### config.mk
export PLATFORM = asap7
export DESIGN_NAME = instr_fetch_unit_flat
export DESIGN_NICKNAME = d
export VERILOG_FILES = /design/src/rtl/instr_fetch_unit_pkg.sv /design/src/rtl/instr_fetch_unit_if.sv /design/src/rtl/instr_fetch_unit_next_pc_sel.sv /design/src/rtl/instr_fetch_unit.sv /design/src/flat_wrapper.sv
export SDC_FILE = /design/constraint.sdc
export NUM_CORES = 1
export LEC_CHECK = 0
export BUFFER_PORTS_ARGS = -buffer_cell BUFx2_ASAP7_75t_R
export CAP_MARGIN = 10
export CELL_PAD_IN_SITES_DETAIL_PLACEMENT = 1
export CELL_PAD_IN_SITES_GLOBAL_PLACEMENT = 1
export CORE_ASPECT_RATIO = 1.75
export CORE_MARGIN = 1.5
export CORE_UTILIZATION = 36
export CORNER = TC
export DETAILED_ROUTE_END_ITERATION = 12
export GPL_TIMING_DRIVEN = 0
export PLACE_DENSITY = 0.91
export SYNTH_ARGS = -nofsm -noshare
export SYNTH_HDL_FRONTEND = slang
export SYNTH_SLANG_ARGS = --single-unit
### constraint.sdc
# times in ps, capacitances in fF
create_clock -name clk -period 420 [get_ports clk]
set_input_delay 84 -clock clk [delete_from_list [all_inputs] [get_ports clk]]
set_output_delay 84 -clock clk [all_outputs]
set_load 2 [all_outputs]
### src/rtl/instr_fetch_unit_pkg.sv
// Shared definitions for the instruction fetch unit: FSM state codes,
// fetch error codes, data width and an alignment helper.
package instr_fetch_unit_pkg;

  localparam int XLEN = 32;

  localparam logic [1:0] ST_ISSUE = 2'd0;
  localparam logic [1:0] ST_HOLD  = 2'd1;
  localparam logic [1:0] ST_ERR   = 2'd2;

  localparam logic [1:0] FERR_NONE     = 2'b00;
  localparam logic [1:0] FERR_MISALIGN = 2'b01;
  localparam logic [1:0] FERR_TIMEOUT  = 2'b10;

  function automatic logic is_aligned(input logic [XLEN-1:0] addr);
    return addr[1:0] == 2'b00;
  endfunction

endpackage

### src/rtl/instr_fetch_unit_if.sv
// Fetch-unit bus: instruction-memory req/ack side plus decode valid/ready side.
// Handshakes: imem - the request is held until imem_ack is seen while imem_req=1;
// decode - a transfer happens on a rising edge where instr_valid=1 and instr_ready=1.
interface instr_fetch_unit_if;
  import instr_fetch_unit_pkg::*;

  logic            imem_req;
  logic [XLEN-1:0] imem_addr;
  logic [XLEN-1:0] imem_rdata;
  logic            imem_ack;

  logic [XLEN-1:0] Instr;
  logic [XLEN-1:0] PC;
  logic [XLEN-1:0] PCPlus4;
  logic            instr_valid;
  logic            instr_ready;

  logic            PCSrc;
  logic            Jalr;
  logic [XLEN-1:0] PCTarget;
  logic [XLEN-1:0] ALUResult;

  logic [1:0]      fetch_err;

  modport master (
    output imem_req, imem_addr, Instr, PC, PCPlus4, instr_valid, fetch_err,
    input  imem_rdata, imem_ack, instr_ready, PCSrc, Jalr, PCTarget, ALUResult
  );

  modport slave (
    input  imem_req, imem_addr, Instr, PC, PCPlus4, instr_valid, fetch_err,
    output imem_rdata, imem_ack, instr_ready, PCSrc, Jalr, PCTarget, ALUResult
  );

endinterface

### src/rtl/instr_fetch_unit_next_pc_sel.sv
// Next-PC target mux (JALR over branch/JAL over sequential) with a
// word-alignment check on the selected target.
module instr_fetch_unit_next_pc_sel
  import instr_fetch_unit_pkg::*;
(
  input  logic [XLEN-1:0] pc_plus4,
  input  logic [XLEN-1:0] pc_target,
  input  logic [XLEN-1:0] alu_result,
  input  logic            pc_src,
  input  logic            jalr,
  output logic [XLEN-1:0] npc,
  output logic            misaligned
);

  always_comb begin
    npc = pc_plus4;
    if (jalr) begin
      // JALR clears bit 0 of the computed address before use.
      npc = alu_result & ~32'd1;
    end else if (pc_src) begin
      npc = pc_target;
    end
  end

  assign misaligned = !is_aligned(npc);

endmodule

### src/rtl/instr_fetch_unit.sv
// Non-speculative fetch stage: one instruction in flight, fetched over
// req/ack and handed to decode over valid/ready; errors are sticky until reset.
module instr_fetch_unit
  import instr_fetch_unit_pkg::*;
#(
  parameter logic [XLEN-1:0] RESET_PC = 32'h0000_0000,
  parameter int              TIMEOUT  = 255
) (
  input  logic                clk,
  input  logic                reset_n,
  instr_fetch_unit_if.master  bus,
  output logic [1:0]          fsm_state
);

  localparam logic [7:0] TIMEOUT_CNT = 8'(TIMEOUT);

  logic [1:0]      state;
  logic [XLEN-1:0] pc_q;
  logic [XLEN-1:0] instr_q;
  logic [7:0]      wait_cnt;
  logic [1:0]      err_q;

  logic [XLEN-1:0] pc_plus4;
  logic [XLEN-1:0] npc;
  logic            npc_misaligned;

  assign pc_plus4 = pc_q + 32'd4;

  instr_fetch_unit_next_pc_sel u_next_pc_sel (
    .pc_plus4   (pc_plus4),
    .pc_target  (bus.PCTarget),
    .alu_result (bus.ALUResult),
    .pc_src     (bus.PCSrc),
    .jalr       (bus.Jalr),
    .npc        (npc),
    .misaligned (npc_misaligned)
  );

  always_ff @(posedge clk) begin
    if (!reset_n) begin
      state    <= ST_ISSUE;
      pc_q     <= RESET_PC;
      instr_q  <= '0;
      wait_cnt <= '0;
      err_q    <= FERR_NONE;
    end else begin
      case (state)
        ST_ISSUE: begin
          // An ack in the timeout cycle still wins over the error.
          if (bus.imem_ack) begin
            instr_q  <= bus.imem_rdata;
            wait_cnt <= '0;
            state    <= ST_HOLD;
          end else if (wait_cnt == TIMEOUT_CNT) begin
            err_q <= FERR_TIMEOUT;
            state <= ST_ERR;
          end else begin
            wait_cnt <= wait_cnt + 8'd1;
          end
        end
        ST_HOLD: begin
          if (bus.instr_ready) begin
            pc_q <= npc;
            if (npc_misaligned) begin
              err_q <= FERR_MISALIGN;
              state <= ST_ERR;
            end else begin
              state <= ST_ISSUE;
            end
          end
        end
        default: state <= ST_ERR;
      endcase
    end
  end

  assign bus.imem_req    = (state == ST_ISSUE);
  assign bus.imem_addr   = pc_q;
  assign bus.instr_valid = (state == ST_HOLD);
  assign bus.Instr       = instr_q;
  assign bus.PC          = pc_q;
  assign bus.PCPlus4     = pc_plus4;
  assign bus.fetch_err   = err_q;
  assign fsm_state       = state;

endmodule

### src/flat_wrapper.sv
// flat-port wrapper written by rule: the top's interface ports become plain ports
module instr_fetch_unit_flat import instr_fetch_unit_pkg::*;
#(
  parameter logic [XLEN-1:0] RESET_PC = 32'h0000_0000,
  parameter int              TIMEOUT  = 255
)
  (clk, reset_n, fsm_state, bus_imem_req, bus_imem_addr, bus_Instr, bus_PC, bus_PCPlus4, bus_instr_valid, bus_fetch_err, bus_imem_rdata, bus_imem_ack, bus_instr_ready, bus_PCSrc, bus_Jalr, bus_PCTarget, bus_ALUResult);
  instr_fetch_unit_if bus_i ();
  input  logic clk;
  input  logic reset_n;
  output logic [1:0] fsm_state;
  output wire logic [$bits(bus_i.imem_req)-1:0] bus_imem_req;
  output wire logic [$bits(bus_i.imem_addr)-1:0] bus_imem_addr;
  output wire logic [$bits(bus_i.Instr)-1:0] bus_Instr;
  output wire logic [$bits(bus_i.PC)-1:0] bus_PC;
  output wire logic [$bits(bus_i.PCPlus4)-1:0] bus_PCPlus4;
  output wire logic [$bits(bus_i.instr_valid)-1:0] bus_instr_valid;
  output wire logic [$bits(bus_i.fetch_err)-1:0] bus_fetch_err;
  input wire logic [$bits(bus_i.imem_rdata)-1:0] bus_imem_rdata;
  input wire logic [$bits(bus_i.imem_ack)-1:0] bus_imem_ack;
  input wire logic [$bits(bus_i.instr_ready)-1:0] bus_instr_ready;
  input wire logic [$bits(bus_i.PCSrc)-1:0] bus_PCSrc;
  input wire logic [$bits(bus_i.Jalr)-1:0] bus_Jalr;
  input wire logic [$bits(bus_i.PCTarget)-1:0] bus_PCTarget;
  input wire logic [$bits(bus_i.ALUResult)-1:0] bus_ALUResult;
  assign bus_imem_req = bus_i.imem_req;
  assign bus_imem_addr = bus_i.imem_addr;
  assign bus_Instr = bus_i.Instr;
  assign bus_PC = bus_i.PC;
  assign bus_PCPlus4 = bus_i.PCPlus4;
  assign bus_instr_valid = bus_i.instr_valid;
  assign bus_fetch_err = bus_i.fetch_err;
  assign bus_i.imem_rdata = bus_imem_rdata;
  assign bus_i.imem_ack = bus_imem_ack;
  assign bus_i.instr_ready = bus_instr_ready;
  assign bus_i.PCSrc = bus_PCSrc;
  assign bus_i.Jalr = bus_Jalr;
  assign bus_i.PCTarget = bus_PCTarget;
  assign bus_i.ALUResult = bus_ALUResult;
  instr_fetch_unit #(.RESET_PC(RESET_PC), .TIMEOUT(TIMEOUT)) u_core (.clk(clk), .reset_n(reset_n), .bus(bus_i), .fsm_state(fsm_state));
endmodule
==> impl_metrics.env, run 1 <==
export IMPL_postRouteAntennaNets=0
export IMPL_die_area_um2=281
export IMPL_yosysTopAreaCellShare_pct=33.0
export IMPL_wl_mm=2.48
export IMPL_setup_viol=21
export IMPL_crit_type="flop to output pin"
export IMPL_routabilityCongestion=0.538
export IMPL_cts_buffers=9
export IMPL_dominantRegCellSynth="DFFHQNx1"
export IMPL_violations="setup timing"
export IMPL_fillers=1403
export IMPL_yosys_area_share_simple_pct=17.1
export IMPL_clock_latency_ps=67
export IMPL_worstHoldStart="bus_imem_rdata[9]"
export IMPL_synth_distinct_cells=32
export IMPL_htree_levels=3
export IMPL_dp_cells=936
export IMPL_synth_avg_cell_area_um2=0.118
export IMPL_routed_via_density=6.67
export IMPL_synthXorXnorAreaFrac_pct=5.26
export IMPL_path_cells="OR5x1 -> OR4x1 -> OR4x2 -> NOR2x1 -> XNOR2x2 -> BUFx6f"
export IMPL_syn_area_um2=67.1
export IMPL_wl_m3_mm=1.30
export IMPL_worst_path_max_fanout=5
export IMPL_final_cells=974
export IMPL_ir_worst_vdd_mv=2.44
export IMPL_worst_slew_pin_slew_ps=78.2
export IMPL_cts_tree="built"
export IMPL_grt_pass1_vias=6582
export IMPL_min_period_ps=463
export IMPL_dr_pass1_iters=4
export IMPL_crit_arrival_ps=379
export IMPL_r2r_start="u_core.bus.PC[5]$_SDFFE_PN0P_"
export IMPL_status="finished, violations left"
export IMPL_syn2layout_area_growth_pct=40.7
export IMPL_yosys_top_cells_count="INVx1 (81), DFFHQNx1 (76), BUFx2 (71)"
export IMPL_syn_nets=673
export IMPL_crit_start="u_core.bus.PC[5]$_SDFFE_PN0P_"
export IMPL_p_int_w=0.000401
export IMPL_required_ps=336
export IMPL_powerDensity_nw_per_um2=6190
export IMPL_utilization_pct=51.6
export IMPL_hold_viol=0
export IMPL_yosysTopAreaCell="DFFHQNx1"
export IMPL_fp_dieH_um=21.1
export IMPL_end_kind="output pin"
export IMPL_seq_power_share_pct=42.1
export IMPL_grt_first_pass_wirelength_mm=3.60
export IMPL_drive_above_1_share_pct=59.1
export IMPL_min_path_type="input pin to flop"
export IMPL_cp_start_kind="flop"
export IMPL_power_frac_clock_pct=27.6
export IMPL_pwr_share_comb_pct=30.3
export IMPL_dpl_hpwl_mm=1.97
export IMPL_max_stage_delay_ps=66
export IMPL_ys_warn_count=1
export IMPL_n_antenna_cell=0
export IMPL_synth_seq_area_share_pct=33.0
export IMPL_max_cap_violations=0
export IMPL_fin_ws_ps=-43.4
export IMPL_ys_async_sr_fraction_pct=0
export IMPL_clock_sinks=76
export IMPL_avgRoutedWirePerCell_um=2.54
export IMPL_synth_seq_cells=76
export IMPL_synth_cells=571
export IMPL_p_leak_nw=98.6
export IMPL_wl_m2_um=719
export IMPL_start_util_pct=36.7
export IMPL_swShare_pct=31.3
export IMPL_synthAdderAreaFrac_pct=0
export IMPL_pin_count=236
export IMPL_finalCritPeriodShare_pct=110
export IMPL_clock_skew_ps=5.69
export IMPL_tns_ps=-524
export IMPL_root_buffer="BUFx4"
export IMPL_synth_comb_area_leader="compound AO/OA/AOI/OAI gates"
export IMPL_switchingPower_w=0.000183
export IMPL_core_area_um2=183
export IMPL_synth_compound_area_share_pct=31.5
export IMPL_slew_violations=0
export IMPL_stdcell_area_um2=94.4
export IMPL_postPlaceCellArea_um2=87.9
export IMPL_clk_pin_slew_ps=28
export IMPL_drc_errors=0
export IMPL_die_w_um=13.3
export IMPL_vias=6501
export IMPL_relSlewSlack_pct=75.6
export IMPL_io_buffers=233
export IMPL_grt_max_degree=15
export IMPL_ys_top_cells_by_area="DFFHQNx1 (33%), OA211x2 (9.6%), AO21x1 (8.7%), BUFx2 (7.7%), INVx1 (5.3%)"
export IMPL_m4WireLength_um=280
export IMPL_drt_iter0_markers=114
export IMPL_nets=939
export IMPL_cts_hold_fix_buffers=0
export IMPL_rsz0062_at_grt="true"
export IMPL_cts_max_path_buffers=2
export IMPL_synth_most_common_cell="INVx1"
export IMPL_overflow=0
export IMPL_grt_usage_pct=10.4
export IMPL_cp_slowest_cell="OR5x1"
export IMPL_fmax_mhz=2160
export IMPL_rows=66
export IMPL_dp_slack_ps=-6.14
-- cell families (layout without fill, tap and decap cells) --
group / after synthesis / after routing
buf+inv: 153 / 424
simple gates: 125 / 125
xor+xnor: 22 / 22
flops: 76 / 76
compound gates: 195 / 195
-- per-stage QoR --
step,power (W),hold WS [ps]
after global placement,0.000424,63.2
after detailed placement,0.000427,63.2
after global routing,0.000601,40.9
final,0.000584,46.1
after floorplan,0.000365,59.2
after CTS,0.000585,44.4
-- flip-flops by register name (all words and copies together), names as in the netlist --
signal	flops
u_core.fsm_state	2
u_core.wait_cnt	8
u_core.bus.PC	32
u_core.bus.Instr	32
u_core.bus.fetch_err	2
-- power by group through the flow --
stage	Sequential, W	Combinational, W	Clock [W]
2_1_floorplan	0.000254	0.000111	0
3_3_place_gp	0.000255	0.000169	0
3_5_place_dp	0.000255	0.000171	0
4_1_cts	0.000246	0.000177	0.000161
5_1_grt	0.000247	0.000185	0.000168
6_report	0.000246	0.000177	0.000161
-- final cells by class --
cell class | instances | area [µm²] | share of cell area (%)
Timing Repair Buffer | 256 | 20.9 | 22.1
Clock buffer | 11 | 1.47 | 1.56
Multi-Input combinational cell | 342 | 36.6 | 38.8
Tap cell | 132 | 3.85 | 4.08
Clock inverter | 5 | 0.685 | 0.726
Inverter | 81 | 3.56 | 3.77
Buffer | 71 | 5.18 | 5.48
Sequential cell | 76 | 22.2 | 23.5
-- worst max-delay path: cells and delay by family (launching register included) --
kind                      cells  cell delay (ps)
DFF                           1               59
buffers and inverters         1               18
xor gates and xnor gates      1               39
and+or+nand+nor               4              195
-- repair_timing --
item / CTS / global route
setup buffers: 16 / 7
gates resized for setup: 55 / 6
endpoints found under the setup margin: 20 / 22
cloned: 0 / 0
pin swaps: 23 / 14
-- worst paths after layout --
check,to,slack [ps],depth (start not counted)
hold / removal,u_core.bus.Instr[9]$_SDFFE_PN0P_,46,2
hold reg to reg,u_core.bus.PC[1]$_SDFFE_PN0P_,63,1
setup / recovery,bus_PCPlus4[31],-43,6
setup reg to reg,u_core.bus.PC[23]$_SDFFE_PN0P_,70,9
-- cells in the final DEF, fill, tap and decap left out, types with 5 or more instances in the layout --
| master | synthesis | layout |
|---|---|---|
| NAND2x1 | 15 | 15 |
| BUFx6f | 0 | 24 |
| AO21x1 | 67 | 67 |
| DFFHQNx1 | 76 | 76 |
| AND2x2 | 21 | 21 |
| INVx1 | 81 | 80 |
| BUFx2 | 71 | 282 |
| OR3x1 | 34 | 33 |
| OA21x2 | 29 | 29 |
| OA211x2 | 55 | 55 |
| OR4x1 | 12 | 11 |
| AOI21x1 | 9 | 9 |
| AO32x1 | 5 | 5 |
| BUFx3 | 1 | 20 |
| OR2x2 | 13 | 13 |
| BUFx4 | 0 | 9 |
| XNOR2x2 | 19 | 19 |
| OAI21x1 | 9 | 9 |
| AO221x1 | 9 | 9 |
| AND3x1 | 13 | 13 |
| NOR2x1 | 7 | 6 |
-- layer usage --
layer | track usage (%) | vias to the layer above | share of wire, %
M7 | 0 | - | 0
M6 | 0 | 0 | 0
M1 | - | 2480 | -
M2 | 16.6 | 3425 | 29
M4 | 4.83 | 160 | 11
M5 | 4.76 | 0 | 7.3
M3 | 23.9 | 436 | 52
(Power assumes the default switching activity.)
==> inputs of run 2 (changes only) <==
--- a/config.mk
+++ b/config.mk
@@ -5,7 +5,7 @@
 export SDC_FILE = /design/constraint.sdc
 export NUM_CORES = 1
 export LEC_CHECK = 0
-export BUFFER_PORTS_ARGS = -buffer_cell BUFx2_ASAP7_75t_R
+export BUFFER_PORTS_ARGS = -buffer_cell BUFx3_ASAP7_75t_R
 export CAP_MARGIN = 10
 export CELL_PAD_IN_SITES_DETAIL_PLACEMENT = 1
 export CELL_PAD_IN_SITES_GLOBAL_PLACEMENT = 1
==> run 2 against run 1 <==
The run still ends with setup timing unresolved. Die area is the same. Combinational power grew 7%. Critical path depth is the same. Sequential share of layout area shrank 0.83 points. Sequential cell count is the same. Total power grew 14%. Worst hold slack lost 1.4 ps. Count of clock-buffer cells in the layout grew 3. Final area grew 3.6%. Register-to-register slack lost 8 ps. Fmax grew 1.2%. Clock power grew 42%.
==> impl_metrics.env, run 2 (synthesis gave the netlist of run 1 again) <==
export IMPL_reg2reg_slack_ps=61
export IMPL_multi_input_area_um2=36.4
export IMPL_crit_arrival_ps=374
export IMPL_r2r_start="u_core.bus.PC[5]$_SDFFE_PN0P_"
export IMPL_fin_ws_ps=-37.7
export IMPL_hold_depth=2
export IMPL_stdcell_area_um2=97.8
export IMPL_dr_pass1_iters=4
export IMPL_fp_dieH_um=21.1
export IMPL_utilization_pct=53.5
export IMPL_path_cells="OR5x1 -> OR4x1 -> OR4x2 -> NOR2x1 -> XNOR2x2 -> BUFx6f"
export IMPL_relSlewSlack_pct=76.7
export IMPL_overflow=0
export IMPL_worst_slew_pin_slew_ps=74.5
export IMPL_clock_skew_ps=5.59
export IMPL_required_ps=336
export IMPL_r2r_cells=9
export IMPL_nets=941
export IMPL_clk_pin_slew_ps=29
export IMPL_avgRoutedWirePerCell_um=2.54
export IMPL_syn2layout_area_growth_pct=45.8
export IMPL_cp_slowest_cell="DFFHQNx1"
export IMPL_violations="setup timing"
export IMPL_end_kind="output pin"
export IMPL_drive_above_1_share_pct=59.0
export IMPL_fillers=1365
export IMPL_io_buffers=233
export IMPL_register_area_um2=22.2
export IMPL_worstHoldStart="bus_imem_rdata[31]"
export IMPL_drc_errors=0
export IMPL_routed_via_density=6.71
export IMPL_routabilityCongestion=0.539
export IMPL_vias=6547
export IMPL_die_w_um=13.3
export IMPL_clock_latency_ps=66
export IMPL_cts_max_path_buffers=2
export IMPL_postPlaceCellArea_um2=91.3
export IMPL_grt_pass1_vias=6530
export IMPL_p_leak_nw=109
export IMPL_grt_usage_pct=10.3
export IMPL_min_path_type="input pin to flop"
export IMPL_cts_hold_fix_buffers=0
export IMPL_root_buffer="BUFx4"
export IMPL_hold_viol=0
export IMPL_pin_count=236
export IMPL_finalCritPeriodShare_pct=109
export IMPL_max_cap_violations=0
export IMPL_rsz0062_at_grt="true"
export IMPL_htree_levels=3
export IMPL_crit_type="flop to output pin"
export IMPL_setup_viol=21
export IMPL_worst_path_max_fanout=4
export IMPL_cp_start_kind="flop"
export IMPL_fmax_mhz=2180
export IMPL_final_common_cell="BUFx3"
export IMPL_cts_buffers=9
export IMPL_grt_first_pass_wirelength_mm=3.61
export IMPL_rows=66
export IMPL_core_area_um2=183
export IMPL_drt_iter0_markers=172
export IMPL_max_stage_delay_ps=62
export IMPL_r2r_end="u_core.bus.PC[16]$_SDFFE_PN0P_"
export IMPL_cts_tree="built"
export IMPL_grt_max_degree=15
export IMPL_start_util_pct=36.7
export IMPL_wl_mm=2.48
export IMPL_slew_violations=0
export IMPL_dpl_hpwl_mm=1.99
export IMPL_n_antenna_cell=0
export IMPL_ir_worst_vdd_mv=4.91
export IMPL_crit_family="simple AND/OR/NAND/NOR gates"
export IMPL_die_area_um2=281
export IMPL_status="finished, violations left"
export IMPL_powerDensity_nw_per_um2=6800
export IMPL_min_period_ps=458
export IMPL_postRouteAntennaNets=0
export IMPL_clock_sinks=76
export IMPL_hold_path_end="u_core.bus.Instr[31]$_SDFFE_PN0P_"
export IMPL_final_cell_mix="BUFx3 (240), INVx1 (80), DFFHQNx1 (76), BUFx2 (71), AO21x1 (67)"
export IMPL_critPathBufInv=1
-- run 2: cell count changes in the layout (fill, tap and decap cells not counted), sizes merged --
cell	before	now
BUF	338	343
INV	85	83
CKINVDC	1	0
-- run 2: worst max-delay path by stage --
stage	start	to	slack, ps	cells after the start
after floorplan	u_core.bus.PC[2]$_SDFFE_PN0P_	bus_PCPlus4[19]	33	5
after global placement	u_core.bus.PC[2]$_SDFFE_PN0P_	bus_PCPlus4[31]	-4	6
after detailed placement	u_core.bus.PC[2]$_SDFFE_PN0P_	bus_PCPlus4[31]	-7	6
after CTS	u_core.bus.PC[4]$_SDFFE_PN0P_	bus_PCPlus4[31]	-39	6
after global routing	u_core.bus.PC[5]$_SDFFE_PN0P_	bus_PCPlus4[31]	-46	6
final	u_core.bus.PC[5]$_SDFFE_PN0P_	bus_PCPlus4[31]	-38	6
-- run 2: timing repair --
action / 4_1_cts / 5_1_grt
endpoints found under the setup margin: 20 / 22
setup buffers: 15 / 10
resized for setup: 19 / 7
pin swaps: 19 / 10
-- run 2: where the power goes --
group / leakage [nW] / total, W / switching (W) / internal, W
clock network: 4.38 / 0.000229 / 0.0000884 / 0.000141
logic: 87.9 / 0.000190 / 0.0000861 / 0.000104
registers: 17.0 / 0.000246 / 0.00000949 / 0.000236
-- run 2: metal layers --
layer	vias to the layer above	wire length [µm]	track usage [%]
M7	-	0	0
M6	0	0	0
M5	4	190	4.36
M4	143	268	4.82
M3	423	1290	23.8
M2	3490	731	16.8
M1	2487	-	-
-- run 2: per-stage QoR --
step	hold slack (ps)	instances	setup WS [ps]	total power, W	setup TNS, ps
after floorplan	59.2	571	32.9	0.000365	0
after global placement	63.2	936	-4.25	0.000440	-6.61
after detailed placement	62.3	936	-6.53	0.000442	-13.2
after CTS	43.0	967	-39.0	0.000666	-456
after global routing	40.5	976	-46.4	0.000681	-757
final	44.7	976	-37.7	0.000665	-583
-- run 2: area by class of cell --
type | instances | area share, %
plain buffers | 71 | 5.29
flip-flops and latches | 76 | 22.7
inverters | 81 | 3.64
multi-input cells | 342 | 37.2
well taps | 132 | 3.93
repair buffers | 258 | 24.2
clock inverters | 2 | 0.238
clock buffers | 14 | 2.85
==> inputs of run 3 (changes only) <==
--- a/config.mk
+++ b/config.mk
@@ -11,11 +11,11 @@
 export CELL_PAD_IN_SITES_GLOBAL_PLACEMENT = 1
 export CORE_ASPECT_RATIO = 1.75
 export CORE_MARGIN = 1.5
-export CORE_UTILIZATION = 36
+export CORE_UTILIZATION = 33
 export CORNER = TC
 export DETAILED_ROUTE_END_ITERATION = 12
 export GPL_TIMING_DRIVEN = 0
-export PLACE_DENSITY = 0.91
+export PLACE_DENSITY = 0.88
 export SYNTH_ARGS = -nofsm -noshare
 export SYNTH_HDL_FRONTEND = slang
 export SYNTH_SLANG_ARGS = --single-unit
==> constraint.sdc (replaced) <==
# times in ps, capacitances in fF
create_clock -name clk -period 380 [get_ports clk]
set_input_delay 76 -clock clk [delete_from_list [all_inputs] [get_ports clk]]
set_output_delay 76 -clock clk [all_outputs]
set_load 2 [all_outputs]
==> run 3 against run 2 <==
The flow still finishes with violations (setup timing). Final cell count up 0.20%. First-iteration DRC count shrank 40%. Via count shrank 0.87%. Worst setup slack got worse by 30 ps. Clock skew decreased by 0.96 ps. Routed wire length shrank 0.77%. Count of clock-buffer cells in the layout grew 1. Sequential cell count did not move. Utilization down 4.9 points. Register-to-register slack got worse by 45 ps. Die area is 7.4% higher. Combinational power is 11% higher. Largest cell class unchanged. Largest power group unchanged.
==> impl_metrics.env, run 3 (synthesis gave the netlist of run 1 again) <==
export IMPL_cts_max_path_buffers=2
export IMPL_postPlaceCellArea_um2=91.5
export IMPL_cts_tree="built"
export IMPL_tns_ps=-1243
export IMPL_dpl_hpwl_mm=2.02
export IMPL_min_path_type="input pin to flop"
export IMPL_hold_depth=2
export IMPL_clock_skew_ps=4.63
export IMPL_worst_path_max_fanout=4
export IMPL_finalCritPeriodShare_pct=118
export IMPL_drc_errors=0
export IMPL_powerDensity_nw_per_um2=6920
export IMPL_end_kind="output pin"
export IMPL_setup_viol=24
export IMPL_drt_iter0_markers=103
export IMPL_fp_dieH_um=21.9
export IMPL_multi_input_area_um2=36.6
export IMPL_htree_levels=3
export IMPL_cp_num_cells=6
export IMPL_status="finished, violations left"
export IMPL_reg2reg_slack_ps=17
export IMPL_stdcell_area_um2=97.3
export IMPL_r2r_end="u_core.bus.PC[16]$_SDFFE_PN0P_"
export IMPL_worst_slew_pin_slew_ps=68.9
export IMPL_fmax_mhz=2230
export IMPL_io_buffers=233
export IMPL_vias=6490
export IMPL_grt_first_pass_wirelength_mm=3.65
export IMPL_required_ps=304
export IMPL_grt_max_degree=13
export IMPL_postRouteAntennaNets=0
export IMPL_cts_buffers=9
export IMPL_fillers=1432
export IMPL_crit_start="u_core.bus.PC[4]$_SDFFE_PN0P_"
export IMPL_routabilityCongestion=0.530
export IMPL_critPathBufInv=1
export IMPL_n_antenna_cell=0
export IMPL_ir_worst_vdd_mv=2.54
export IMPL_wl_m2_um=721
export IMPL_max_stage_delay_ps=61
export IMPL_crit_type="flop to output pin"
export IMPL_rows=69
export IMPL_hold_viol=0
export IMPL_r2r_cells=9
export IMPL_slew_violations=0
export IMPL_grt_usage_pct=9.63
export IMPL_avgRoutedWirePerCell_um=2.52
export IMPL_rsz0062_at_grt="true"
export IMPL_grt_pass1_vias=6563
export IMPL_min_period_ps=448
export IMPL_cp_slowest_cell="DFFHQNx1"
export IMPL_clock_sinks=76
export IMPL_dr_pass1_iters=4
export IMPL_root_buffer="BUFx4"
export IMPL_hold_path_end="u_core.bus.Instr[27]$_SDFFE_PN0P_"
export IMPL_drive_above_1_share_pct=59.0
export IMPL_nets=937
export IMPL_worstHoldStart="bus_imem_rdata[27]"
export IMPL_max_cap_violations=0
export IMPL_core_area_um2=200
export IMPL_start_util_pct=33.5
export IMPL_p_leak_nw=108
export IMPL_path_cells="OR5x1 -> OR4x1 -> OR4x2 -> NOR2x1 -> XNOR2x2 -> BUFx6f"
export IMPL_r2r_start="u_core.bus.PC[4]$_SDFFE_PN0P_"
export IMPL_clk_pin_slew_ps=26
export IMPL_wl_m3_mm=1.32
export IMPL_routed_via_density=6.64
export IMPL_relSlewSlack_pct=78.5
export IMPL_cp_start_kind="flop"
export IMPL_violations="setup timing"
export IMPL_fin_ws_ps=-67.8
export IMPL_overflow=0
export IMPL_m4WireLength_um=266
export IMPL_die_area_um2=301
export IMPL_die_w_um=13.8
export IMPL_crit_arrival_ps=372
export IMPL_final_cell_mix="BUFx3 (231), INVx1 (79), DFFHQNx1 (76), BUFx2 (72), AO21x1 (67)"
export IMPL_clock_latency_ps=65
export IMPL_crit_family="simple AND/OR/NAND/NOR gates"
export IMPL_final_common_cell="BUFx3"
export IMPL_syn2layout_area_growth_pct=45.0
export IMPL_register_area_um2=22.2
export IMPL_wl_mm=2.46
export IMPL_pin_count=236
run 3: cell types whose count changed in the layout (fill, tap and decap cells not counted), sizes merged:
| cell | delta |
|---|---|
| BUF | -3 |
| INV | -1 |
run 3: through the flow:
stage | power [W] | instances | hold slack, ps | setup slack, ps | util [%]
3_5_place_dp | 0.000489 | 942 | 68.3 | -38.4 | 45.7
3_3_place_gp | 0.000487 | 942 | 66.4 | -37.0 | 45.7
6_report | 0.000673 | 978 | 38.7 | -67.8 | 48.6
4_1_cts | 0.000675 | 974 | 36.7 | -73.7 | 48.1
2_1_floorplan | 0.000404 | 571 | 59.2 | 0.897 | -
5_1_grt | 0.000693 | 978 | 34.0 | -78.6 | 48.6
run 3: routing by layer:
metal  GRT usage [%]  up-vias
M1                 -     2477
M2              15.1     3421
M3              22.5      446
M4              4.69      142
M5              4.12        2
M6                 0        2
M7                 0        -
run 3: layout make-up:
cell class / instances / area share, %
Buffer: 71 / 5.32
Clock buffer: 15 / 2.13
Clock inverter: 1 / 0.0749
Inverter: 81 / 3.67
Multi-Input combinational cell: 342 / 37.6
Sequential cell: 76 / 22.8
Tap cell: 138 / 4.14
Timing Repair Buffer: 254 / 24.3
run 3: timing repair:
| item | in CTS | in global routing |
|---|---|---|
| setup endpoints to repair | 23 | 25 |
| pin swaps | 22 | 14 |
| setup buffers | 16 | 5 |
| gates resized for setup | 24 | 12 |
| hold buffers | 0 | 0 |
run 3: power breakdown:
part           total, W  switching [W]  internal (W)  leakage (nW)
clock network  0.000191      0.0000874      0.000104          2.82
logic          0.000210      0.0000949      0.000115          88.2
registers      0.000272      0.0000107      0.000261          17.0
run 3: worst max path at each step:
stage	end	slack (ps)
final	bus_PCPlus4[31]	-68
after global routing	bus_PCPlus4[31]	-79
after detailed placement	bus_PCPlus4[31]	-38
after floorplan	bus_PCPlus4[19]	0.9
after global placement	bus_PCPlus4[31]	-37
after CTS	bus_PCPlus4[31]	-74
